$ cat config.mk
export PLATFORM = asap7
export DESIGN_NAME = pipe_hazard_ctrl
export DESIGN_NICKNAME = d
export VERILOG_FILES = /design/src/rtl/pipe_hazard_ctrl.sv
export SDC_FILE = /design/constraint.sdc
export NUM_CORES = 1
export LEC_CHECK = 0
export CORE_UTILIZATION = 65
export CORNER = TC
export CTS_CLUSTER_DIAMETER = 50
export CTS_CLUSTER_SIZE = 28
export DETAILED_ROUTE_END_ITERATION = 8
export DONT_BUFFER_PORTS = 1
export MAX_ROUTING_LAYER = M5
export PLACE_DENSITY = 0.93
export SYNTH_ARGS = -nofsm -noshare
export SYNTH_HDL_FRONTEND = slang
export SYNTH_SLANG_ARGS = --single-unit
$ cat constraint.sdc
# times in ps, capacitances in fF
create_clock -name clk -period 470 [get_ports clk]
set_input_delay 94 -clock clk [delete_from_list [all_inputs] [get_ports clk]]
set_output_delay 94 -clock clk [all_outputs]
set_load 2 [all_outputs]
$ cat src/rtl/pipe_hazard_ctrl.sv
// pipe_hazard_ctrl: 5-stage pipeline sequencer (load-use, redirect, data-memory wait, timeout watchdog).
// Latency: control outputs are combinational from state and inputs; mem_err and counters are registered.
// Backpressure: dmem_ready low freezes the pipeline; optional counters built with PIPE_CTRL_PERF_EN.
module pipe_hazard_ctrl #(
  parameter int MEM_TIMEOUT = 16,
  parameter int CNT_W       = 32
) (
  input  logic             clk,
  input  logic             rst,
  input  logic [4:0]       id_rs,
  input  logic [4:0]       id_rt,
  input  logic             id_uses_rt,
  input  logic             ex_memread,
  input  logic [4:0]       ex_rt,
  input  logic             mem_branch,
  input  logic             mem_zero,
  input  logic             mem_jump,
  input  logic             mem_memread,
  input  logic             mem_memwrite,
  input  logic             dmem_ready,
  output logic             dmem_req,
  output logic             pc_write,
  output logic             ifid_write,
  output logic             ifid_flush,
  output logic             idex_flush,
  output logic             exmem_flush,
  output logic             pipe_hold,
  output logic [1:0]       pc_sel,
  output logic             mem_err,
  output logic [CNT_W-1:0] stall_cnt,
  output logic [CNT_W-1:0] flush_cnt
);

  typedef enum logic {RUN = 1'b0, MEM_WAIT = 1'b1} state_t;

  state_t     state_q, state_d;
  logic [7:0] wait_cnt_q, wait_cnt_d;
  logic       mem_err_q, mem_err_d;
  logic       br_taken, load_use, redirect;

  // Raw hazard terms; register 0 never carries a real dependency
  always_comb begin
    br_taken = mem_branch & mem_zero;
    load_use = ex_memread && (ex_rt != 5'd0) &&
               ((ex_rt == id_rs) || (id_uses_rt && (ex_rt == id_rt)));
  end

  // Next state and control outputs; memory stall outranks redirect, which outranks load-use.
  // wait_cnt counts held MEM_WAIT cycles, so a timeout holds request + MEM_TIMEOUT cycles.
  always_comb begin
    state_d     = state_q;
    wait_cnt_d  = wait_cnt_q;
    mem_err_d   = mem_err_q;
    dmem_req    = 1'b0;
    pc_write    = 1'b1;
    ifid_write  = 1'b1;
    ifid_flush  = 1'b0;
    idex_flush  = 1'b0;
    exmem_flush = 1'b0;
    pipe_hold   = 1'b0;
    pc_sel      = 2'b00;
    redirect    = 1'b0;
    if (rst) begin
      state_d    = RUN;
      wait_cnt_d = 8'd0;
      mem_err_d  = 1'b0;
      pc_write   = 1'b0;
      ifid_write = 1'b0;
    end else begin
      if (state_q == RUN) begin
        if (mem_memread | mem_memwrite) begin
          dmem_req = 1'b1;
          if (!dmem_ready) begin
            pipe_hold  = 1'b1;
            state_d    = MEM_WAIT;
            wait_cnt_d = 8'd0;
          end
        end
      end else begin
        dmem_req = 1'b1;
        if (dmem_ready) begin
          state_d = RUN;
        end else if (wait_cnt_q == 8'(MEM_TIMEOUT)) begin
          state_d   = RUN;
          mem_err_d = 1'b1;
        end else begin
          pipe_hold  = 1'b1;
          wait_cnt_d = wait_cnt_q + 8'd1;
        end
      end

      if (pipe_hold) begin
        pc_write   = 1'b0;
        ifid_write = 1'b0;
      end else if (mem_jump | br_taken) begin
        redirect    = 1'b1;
        pc_sel      = mem_jump ? 2'b10 : 2'b01;
        ifid_flush  = 1'b1;
        idex_flush  = 1'b1;
        exmem_flush = 1'b1;
      end else if (load_use) begin
        pc_write   = 1'b0;
        ifid_write = 1'b0;
        idex_flush = 1'b1;
      end
    end
  end

  // State, wait counter and sticky error register
  always_ff @(posedge clk) begin
    if (rst) begin
      state_q    <= RUN;
      wait_cnt_q <= 8'd0;
      mem_err_q  <= 1'b0;
    end else begin
      state_q    <= state_d;
      wait_cnt_q <= wait_cnt_d;
      mem_err_q  <= mem_err_d;
    end
  end

  assign mem_err = mem_err_q;

`ifdef PIPE_CTRL_PERF_EN
  logic [CNT_W-1:0] stall_cnt_q, stall_cnt_d, flush_cnt_q, flush_cnt_d;

  // Saturating stall / redirect counters
  always_comb begin
    stall_cnt_d = stall_cnt_q;
    flush_cnt_d = flush_cnt_q;
    if (!pc_write && (stall_cnt_q != {CNT_W{1'b1}}))
      stall_cnt_d = stall_cnt_q + CNT_W'(1);
    if (redirect && (flush_cnt_q != {CNT_W{1'b1}}))
      flush_cnt_d = flush_cnt_q + CNT_W'(1);
  end

  // Counter registers
  always_ff @(posedge clk) begin
    if (rst) begin
      stall_cnt_q <= '0;
      flush_cnt_q <= '0;
    end else begin
      stall_cnt_q <= stall_cnt_d;
      flush_cnt_q <= flush_cnt_d;
    end
  end

  assign stall_cnt = stall_cnt_q;
  assign flush_cnt = flush_cnt_q;
`else
  assign stall_cnt = '0;
  assign flush_cnt = '0;
`endif

endmodule

==> results of run 1 <==
[path summary, 6_finish.rpt]
path / start / to / cells after the start
max: state_q$_SDFF_PP0_ / pc_sel[0] / 5
min: rst / wait_cnt_q[2]$_SDFFE_PP0P_ / 1
max reg2reg: state_q$_SDFF_PP0_ / wait_cnt_q[2]$_SDFFE_PP0P_ / 5
min reg2reg: wait_cnt_q[6]$_SDFFE_PP0P_ / wait_cnt_q[6]$_SDFFE_PP0P_ / 2
[synth_stat cells, drive strengths merged]
cell     n  area, sq um
OA211    1        0.117
AO211    1        0.233
AO31     1        0.233
NOR2     4        0.408
NAND2    3        0.262
OR5      1        0.117
BUF     69         5.18
TIELO    1       0.0437
XOR2     3        0.481
AO21     6        0.525
INV     10        0.437
OA21     6        0.612
AND3     7        0.729
AND4     1        0.102
AOI21    5        0.583
AND5     1        0.117
OAI21    1        0.117
OR3      2        0.175
OR4      5        0.510
DFFHQN  10         2.92
AND2     7        0.729
XNOR2    9         1.44
[cells by family after synthesis]
logic type | Yosys count | synth area share
DFF | 10 | 0.181
and+or+nand+nor | 31 | 0.196
buffers and inverters | 79 | 0.349
other | 1 | 0.00272
xor gates and xnor gates | 12 | 0.120
AOI/OAI and AO/OA | 21 | 0.151
[through the flow]
stage | util | worst slack [ps] | total power, uW | cells | area (sq um)
floorplan | - | 128 | 54.8 | 217 | 18.8
CTS | 0.629 | 88.0 | 63.3 | 188 | 15.0
finish | 0.629 | 86.7 | 63.5 | 188 | 15.0
global route | 0.629 | 75.8 | 65.8 | 188 | 15.0
detailed placement | 0.615 | 129 | 45.0 | 184 | 14.7
global placement | 0.615 | 130 | 44.8 | 184 | 14.7
[cell type report]
class / count / area (sq um) / area share
sequential: 10 / 2.92 / 0.194
tap: 36 / 1.05 / 0.0698
inverter: 10 / 0.437 / 0.0291
multi-input combinational: 64 / 7.49 / 0.499
tie: 64 / 2.80 / 0.186
clock buffer: 4 / 0.335 / 0.0223
[routing by layer]
metal	global-route usage	vias up
M7	-	-
M6	-	0
M5	0.0574	0
M4	0.0323	64
M3	0.119	112
M2	0.128	441
M1	-	364
[power by group]
part | total, uW | switching [uW] | internal, uW
logic | 18.5 | 12.1 | 6.40
registers | 26.0 | 0.626 | 25.4
clock network | 19.0 | 8.62 | 10.4
[state kept, by name, summed over array words and instances, names as in the netlist]
name and cells:
wait_cnt_q 8, mem_err 1, state_q 1
[cell usage in the layout, fill, tap and decap left out, drive strengths merged, types with 5 or more instances in the layout]
master	netlist	layout
TIELO	1	64
INV	10	10
DFFHQN	10	10
XNOR2	9	9
AND3	7	7
AND2	7	7
AO21	6	6
OA21	6	6
AOI21	5	5
OR4	5	5
==> results.cfg, run 1 <==
[run_status]
status = complete, no violations

[worst_hold_path]
hold_path_class = in -> reg

[power]
powerDensity_mw_per_mm2 = 4230
leakage_uw = 0.0100
peakVddDrop_mv = 2.78

[place]
port-buffer-count = 0
place_congestion = 0.612
hpwl_microns = 256

[yosys]
synthesis.area_sq_um = 16.1
yosysSeqAreaShare = 0.181
yosysWarningCount = 1
synth_seq_cells = 10
avgSynthCellArea_sq_um = 0.104
yosysUniqueCellTypes = 26
synthCells = 154

[worst_setup_path]
criticalPathCategory = reg -> out
startpoint_type = register
crit_buf_inv = 1
max_stage_delay_ps = 84
reg2reg_slack_ps = 213
crit_path_max_fanout = 10
crit_chain = INVx1, AND3x1, AO21x1, AND3x4, AND2x4
crit_required_ps = 376
cp_slowest_cell = DFFHQNx1
cp.arrival_ps = 289
cp_top_family = simple AND/OR/NAND/NOR gates
crit_path_end_kind = output pin

[detailed_routing]
drtPass1Iterations = 2
route.m4.wl_microns = 31
wl_m2_microns = 86
top_layer = M5
route.vias.total = 981
drc = 0
ant_nets = 0
routedWlPerCell_microns = 1.47
first_iter_violations = 14
route.m3.wl_microns = 119
routed_wl_microns = 277
viasPerCell = 5.22

[sta]
rsz0062_at_grt = false
max_slew.worst_pin.slew_ps = 84.0
drv_slew = 0
period_minus_slack_ps = 383
relSlewSlack = 0.737
tns_ps = 0
setup_violations = 0
max_freq_mhz = 2610
fin_skew_ps = 2.69
whs_ps = 44.9
hold_viol = 0
finalCritPeriodShare = 0.816

[floorplan]
coreArea_sq_um = 23.9
fp-row-count = 18
die-height_microns = 6.97
dieArea_sq_um = 48.6
io-pin-count = 99
fp.dieW_microns = 6.97
start_util = 0.673

[clock_tree]
clock-sinks = 10
post-cts-setup-buffers = 0
cts-resized-gates = 0
cts_tree = done
clock_path_buffers = 2
holdBufCountCts = 0
clock_latency_ps = 39
cts.reportedPaths.clkPinSlew_ps = 20
numCtsBuffers = 3
htree_levels = 1
cts_root_buf = BUFx2

[grt]
grt_pass1_vias = 1054
grt_overflow = 0
grt_use_total = 0.0880
grt_start_max_net_pins = 11
grt_first_pass_wirelength_microns = 423

[layout]
syn_to_final_growth_pct = -6.44
fin_nets = 178
num_antenna_cells = 0
fillers = 118
drive_above_1_share = 0.224

[flow_run]
maxCapViolations = 0
Note: power is estimated with default switching activity, not from simulation.
==> run 2, diff against run 1 <==
--- a/config.mk
+++ b/config.mk
@@ -5,14 +5,15 @@
 export SDC_FILE = /design/constraint.sdc
 export NUM_CORES = 1
 export LEC_CHECK = 0
-export CORE_UTILIZATION = 65
+export ABC_AREA = 1
+export CORE_UTILIZATION = 63
 export CORNER = TC
 export CTS_CLUSTER_DIAMETER = 50
 export CTS_CLUSTER_SIZE = 28
 export DETAILED_ROUTE_END_ITERATION = 8
 export DONT_BUFFER_PORTS = 1
 export MAX_ROUTING_LAYER = M5
-export PLACE_DENSITY = 0.93
+export PLACE_DENSITY = 0.9
 export SYNTH_ARGS = -nofsm -noshare
 export SYNTH_HDL_FRONTEND = slang
 export SYNTH_SLANG_ARGS = --single-unit
==> constraint.sdc (replaced) <==
# times in ps, capacitances in fF
create_clock -name clk -period 380 [get_ports clk]
set_input_delay 76 -clock clk [delete_from_list [all_inputs] [get_ports clk]]
set_output_delay 76 -clock clk [all_outputs]
set_load 2 [all_outputs]
==> results.cfg, run 2 <==
[run_status]
status = complete, no violations

[worst_setup_path]
crit_path_end_kind = output pin
crit_top_cell = NOR2x2
crit_chain = INVx4, NOR2x2, NAND3x2, OAI21x1, NAND2x2, NOR2x2, AO21x2
cp_slowest_cell = DFFHQNx2
startpoint_type = register
criticalPathCategory = reg -> out
cp.arrival_ps = 286
crit_required_ps = 304
crit_path_max_fanout = 5
max_stage_delay_ps = 77

[grt]
grt_start_max_net_pins = 8
grt_pass1_vias = 1129
grt_overflow = 0
grt_first_pass_wirelength_microns = 462
grt_use_total = 0.0891

[yosys]
synth_seq_cells = 10
synth_area_leader_cell = BUFx2
synthesis.area_sq_um = 17.8
yosysWarningCount = 1
yosysTopAreaCellShare = 0.278
synthCells = 169
async_reset_ff_frac = 0
ys.flop_type = DFFHQNx1
avgSynthCellArea_sq_um = 0.106
yosys-top-cells-count = 68 x BUFx2, 13 x INVx1, 11 x NOR2x1
yosysUniqueCellTypes = 30
yosysMostFrequentCell = BUFx2
synth_area_leaders = BUFx2 28%, DFFHQNx1 16%, XNOR2x2 8.1%, NOR2x1 5.4%, AOI21x1 5.2%
yosysSeqAreaShare = 0.163

[detailed_routing]
drc = 0
route.vias.total = 1044
routedWlPerCell_microns = 1.46
routed_wl_microns = 307
drtPass1Iterations = 2
ant_nets = 0
viasPerCell = 4.97
first_iter_violations = 6

[sta]
setup_slack_ps = 17.9
relSlewSlack = 0.786
tns_ps = 0
rsz0062_at_grt = false
max_freq_mhz = 2760
hold_viol = 0
period_minus_slack_ps = 362
drv_slew = 0
setup_violations = 0
fin_skew_ps = 2.75
max_slew.worst_pin.slew_ps = 68.6
whs_ps = 25.7
finalCritPeriodShare = 0.953

[floorplan]
fp.dieW_microns = 7.32
start_util = 0.657
fp-row-count = 19
dieArea_sq_um = 53.6
io-pin-count = 99
die-height_microns = 7.32
coreArea_sq_um = 27.1

[layout]
finalCoreUtilization = 0.636
fin_nets = 198
final_cell_mix = 64 x TIELOx1, 13 x INVx1, 11 x NOR2x1
drive_above_1_share = 0.203
syn_to_final_growth_pct = -3.19
regMostFlops = wait_cnt_q
largest_reg_flops = 8
num_antenna_cells = 0
fin_cells = 210
final_common_cell = TIELOx1

[place]
place_inst = 201
place_ws_ps = 51.4
hpwl_microns = 276
port-buffer-count = 0
place_congestion = 0.561

[power]
seqPwrFrac = 0.390
powerDensity_mw_per_mm2 = 4840
peakVddDrop_mv = 2.55
net-switching-power_uw = 30.1
power_frac_clock = 0.289
leakage_uw = 0.0114
p_comb_frac = 0.320
swShare = 0.360
internal_power_uw = 53.6

[clock_tree]
clock-sinks = 10
clock_latency_ps = 40
numCtsBuffers = 3
cts_tree = done
cts.reportedPaths.clkPinSlew_ps = 21
cts_root_buf = BUFx2
clock_path_buffers = 2
htree_levels = 1
holdBufCountCts = 0

[flow_run]
maxCapViolations = 0

[worst_hold_path]
hold_path_class = in -> reg
-- run 2: stage by stage --
stage          power, uW  cell area (sq um)
6_report            83.7               17.3
5_1_grt             86.6               17.3
4_1_cts             81.7               16.8
3_5_place_dp        58.5               16.5
3_3_place_gp        58.2               16.5
2_1_floorplan       70.4               20.6
-- run 2: worst paths after layout --
kind,startpoint,endpoint,slack [ps],cells past startpoint
hold reg to reg,mem_err$_SDFFE_PP0P_,mem_err$_SDFFE_PP0P_,53,1
setup / recovery,wait_cnt_q[6]$_SDFFE_PP0P_,idex_flush,18,7
setup reg to reg,wait_cnt_q[6]$_SDFFE_PP0P_,wait_cnt_q[6]$_SDFFE_PP0P_,131,8
hold / removal,rst,mem_err$_SDFFE_PP0P_,26,1
-- run 2: cells by family (layout without fill, tap and decap cells) --
group,after synthesis,after routing,share of synthesized area
compound gates,20,20,0.134
buf+inv,85,25,0.336
other cells,1,64,0.00245
simple gates,43,43,0.275
flops,10,10,0.163
xor+xnor,10,10,0.0899
-- run 2: cell type report --
cell class | instances | area [sq um]
fill | 145 | 9.87
multi-input combinational | 73 | 8.89
sequential | 10 | 2.93
tie | 64 | 2.80
tap | 38 | 1.11
inverter | 16 | 0.773
timing repair buffer | 5 | 0.437
clock buffer | 4 | 0.335
-- run 2: worst max-delay path: cells and delay by family, from the launching register on --
| kind | cells | cell delay, ps |
|---|---|---|
| compound gates | 2 | 57 |
| flops | 1 | 77 |
| simple gates | 4 | 91 |
| buf+inv | 1 | 18 |
-- run 2: power by group through the flow --
stage | Sequential, uW | Combinational (uW) | Clock [uW]
final | 32.7 | 26.8 | 24.2
after detailed placement | 33.9 | 24.6 | 0
after global placement | 33.9 | 24.3 | 0
after floorplan | 33.5 | 36.9 | 0
after global routing | 32.7 | 28.2 | 25.7
after CTS | 32.7 | 24.6 | 24.4
-- run 2: timing repair --
item,4_1_cts,5_1_grt
setup buffers,0,5
gates resized for setup,0,1
setup endpoints to repair,0,1
-- run 2: routing by layer --
| layer | up-vias | wire length (microns) | share of wire | GRT usage |
|---|---|---|---|---|
| M4 | 50 | 48 | 0.16 | 0.0362 |
| M2 | 474 | 97 | 0.32 | 0.130 |
| M5 | 0 | 39 | 0.13 | 0.0617 |
| M3 | 117 | 121 | 0.39 | 0.115 |
| M1 | 403 | - | - | - |
| M7 | - | 0 | 0 | - |
| M6 | 0 | 0 | 0 | - |
==> run 3, diff against run 2 <==
--- a/config.mk
+++ b/config.mk
@@ -6,14 +6,14 @@
 export NUM_CORES = 1
 export LEC_CHECK = 0
 export ABC_AREA = 1
-export CORE_UTILIZATION = 63
+export CORE_UTILIZATION = 45
 export CORNER = TC
 export CTS_CLUSTER_DIAMETER = 50
 export CTS_CLUSTER_SIZE = 28
 export DETAILED_ROUTE_END_ITERATION = 8
 export DONT_BUFFER_PORTS = 1
 export MAX_ROUTING_LAYER = M5
-export PLACE_DENSITY = 0.9
+export PLACE_DENSITY = 0.71
 export SYNTH_ARGS = -nofsm -noshare
 export SYNTH_HDL_FRONTEND = slang
 export SYNTH_SLANG_ARGS = --single-unit
==> results.cfg, run 3 (same netlist as run 2, synthesis figures left out) <==
[clock_tree]
htree_levels = 1
cts_tree = done
numCtsBuffers = 3
holdBufCountCts = 0
cts.reportedPaths.clkPinSlew_ps = 21
cts-resized-gates = 0
clock_path_buffers = 2
clock-sinks = 10
cts_root_buf = BUFx2
post-cts-setup-buffers = 0
clock_latency_ps = 40

[grt]
grt_pass1_vias = 1136
grt_start_max_net_pins = 8
grt_use_total = 0.0704
grt_overflow = 0
grt_first_pass_wirelength_microns = 463

[sta]
finalCritPeriodShare = 0.924
relSlewSlack = 0.787
max_slew.worst_pin.slew_ps = 68.3
period_minus_slack_ps = 351
fin_skew_ps = 2.21
rsz0062_at_grt = false
hold_viol = 0
tns_ps = 0
drv_slew = 0
setup_violations = 0
max_freq_mhz = 2850

[detailed_routing]
routedWlPerCell_microns = 1.39
route.vias.total = 999
wl_m2_microns = 103
drtPass1Iterations = 2
first_iter_violations = 1
top_layer = M5
route.m4.wl_microns = 39
drc = 0
route.m3.wl_microns = 113
ant_nets = 0
routed_wl_microns = 297
viasPerCell = 4.67

[floorplan]
die-height_microns = 8.30
start_util = 0.459
io-pin-count = 99
fp.dieW_microns = 8.30
coreArea_sq_um = 38.9
fp-row-count = 23
dieArea_sq_um = 68.8

[layout]
syn_to_final_growth_pct = -3.92
num_antenna_cells = 0
fin_nets = 194
largest_reg_flops = 8
final_common_cell = TIELOx1
regMostFlops = wait_cnt_q
drive_above_1_share = 0.179
final_cell_mix = 64 x TIELOx1, 13 x INVx1, 11 x NOR2x1
final_cell_area_sq_um = 17.1

[worst_setup_path]
crit_chain = INVx4, NOR2x2, NAND3x2, OAI21x1, NAND2x2, NOR2x2, AO21x2
crit_path_end_kind = output pin
cp_slowest_cell = DFFHQNx1
max_stage_delay_ps = 76
startpoint_type = register
crit_path_max_fanout = 5
criticalPathCategory = reg -> out
crit_top_cell = NOR2x2
crit_required_ps = 304
cp.arrival_ps = 275

[power]
powerDensity_mw_per_mm2 = 4820
leakage_uw = 0.0109
peakVddDrop_mv = 1.01

[flow_run]
maxCapViolations = 0

[run_status]
status = complete, no violations

[worst_hold_path]
hold_path_class = in -> reg

[place]
place_area_sq_um = 16.8
port-buffer-count = 0
place_congestion = 0.551
hpwl_microns = 272
[run 3: metrics by stage]
stage	setup slack [ps]	instances	hold WS (ps)	util	total power, uW
2_1_floorplan	73.1	232	51.9	-	70.4
3_5_place_dp	75.8	210	52.7	0.432	58.9
5_1_grt	16.5	214	21.6	0.441	85.7
3_3_place_gp	77.8	210	52.5	0.432	58.9
6_report	28.8	214	24.9	0.441	82.6
4_1_cts	27.5	214	23.8	0.441	82.6
[run 3: area by class of cell]
class	count	area [sq um]
tie cells	64	2.80
multi-input cells	73	8.89
repair buffers	1	0.0875
fillers	229	21.8
clock buffers	4	0.335
flip-flops and latches	10	2.92
inverters	16	0.773
well taps	46	1.34
[run 3: metal layers]
| metal | GRT usage | vias to the layer above |
|---|---|---|
| M7 | - | - |
| M6 | - | 0 |
| M5 | 0.0525 | 0 |
| M4 | 0.0311 | 55 |
| M3 | 0.0873 | 108 |
| M2 | 0.101 | 441 |
| M1 | - | 395 |
[run 3: power by group]
group | leakage [uW] | internal (uW) | total (uW) | switching [uW]
logic | 0.00840 | 8.09 | 25.4 | 17.3
clock network | 0.000341 | 12.9 | 24.5 | 11.7
registers | 0.00220 | 31.6 | 32.6 | 1.05
total | 0.0109 | 52.5 | 82.6 | 30.0
[run 3: worst max-delay path, delay by kind of cell, from the launching register on]
kind	cells	cell delay, ps
flip-flops	1	76
AO/OA/AOI/OAI	2	51
buffers and inverters	1	20
AND/OR/NAND/NOR	4	86
[run 3: final timing paths]
kind	from	end	slack (ps)	cells past startpoint
worst max-delay path	wait_cnt_q[6]$_SDFFE_PP0P_	idex_flush	29	7
worst min-delay path	rst	mem_err$_SDFFE_PP0P_	25	1
worst max register to register	state_q$_SDFF_PP0_	wait_cnt_q[6]$_SDFFE_PP0P_	131	6
worst min register to register	mem_err$_SDFFE_PP0P_	mem_err$_SDFFE_PP0P_	52	1
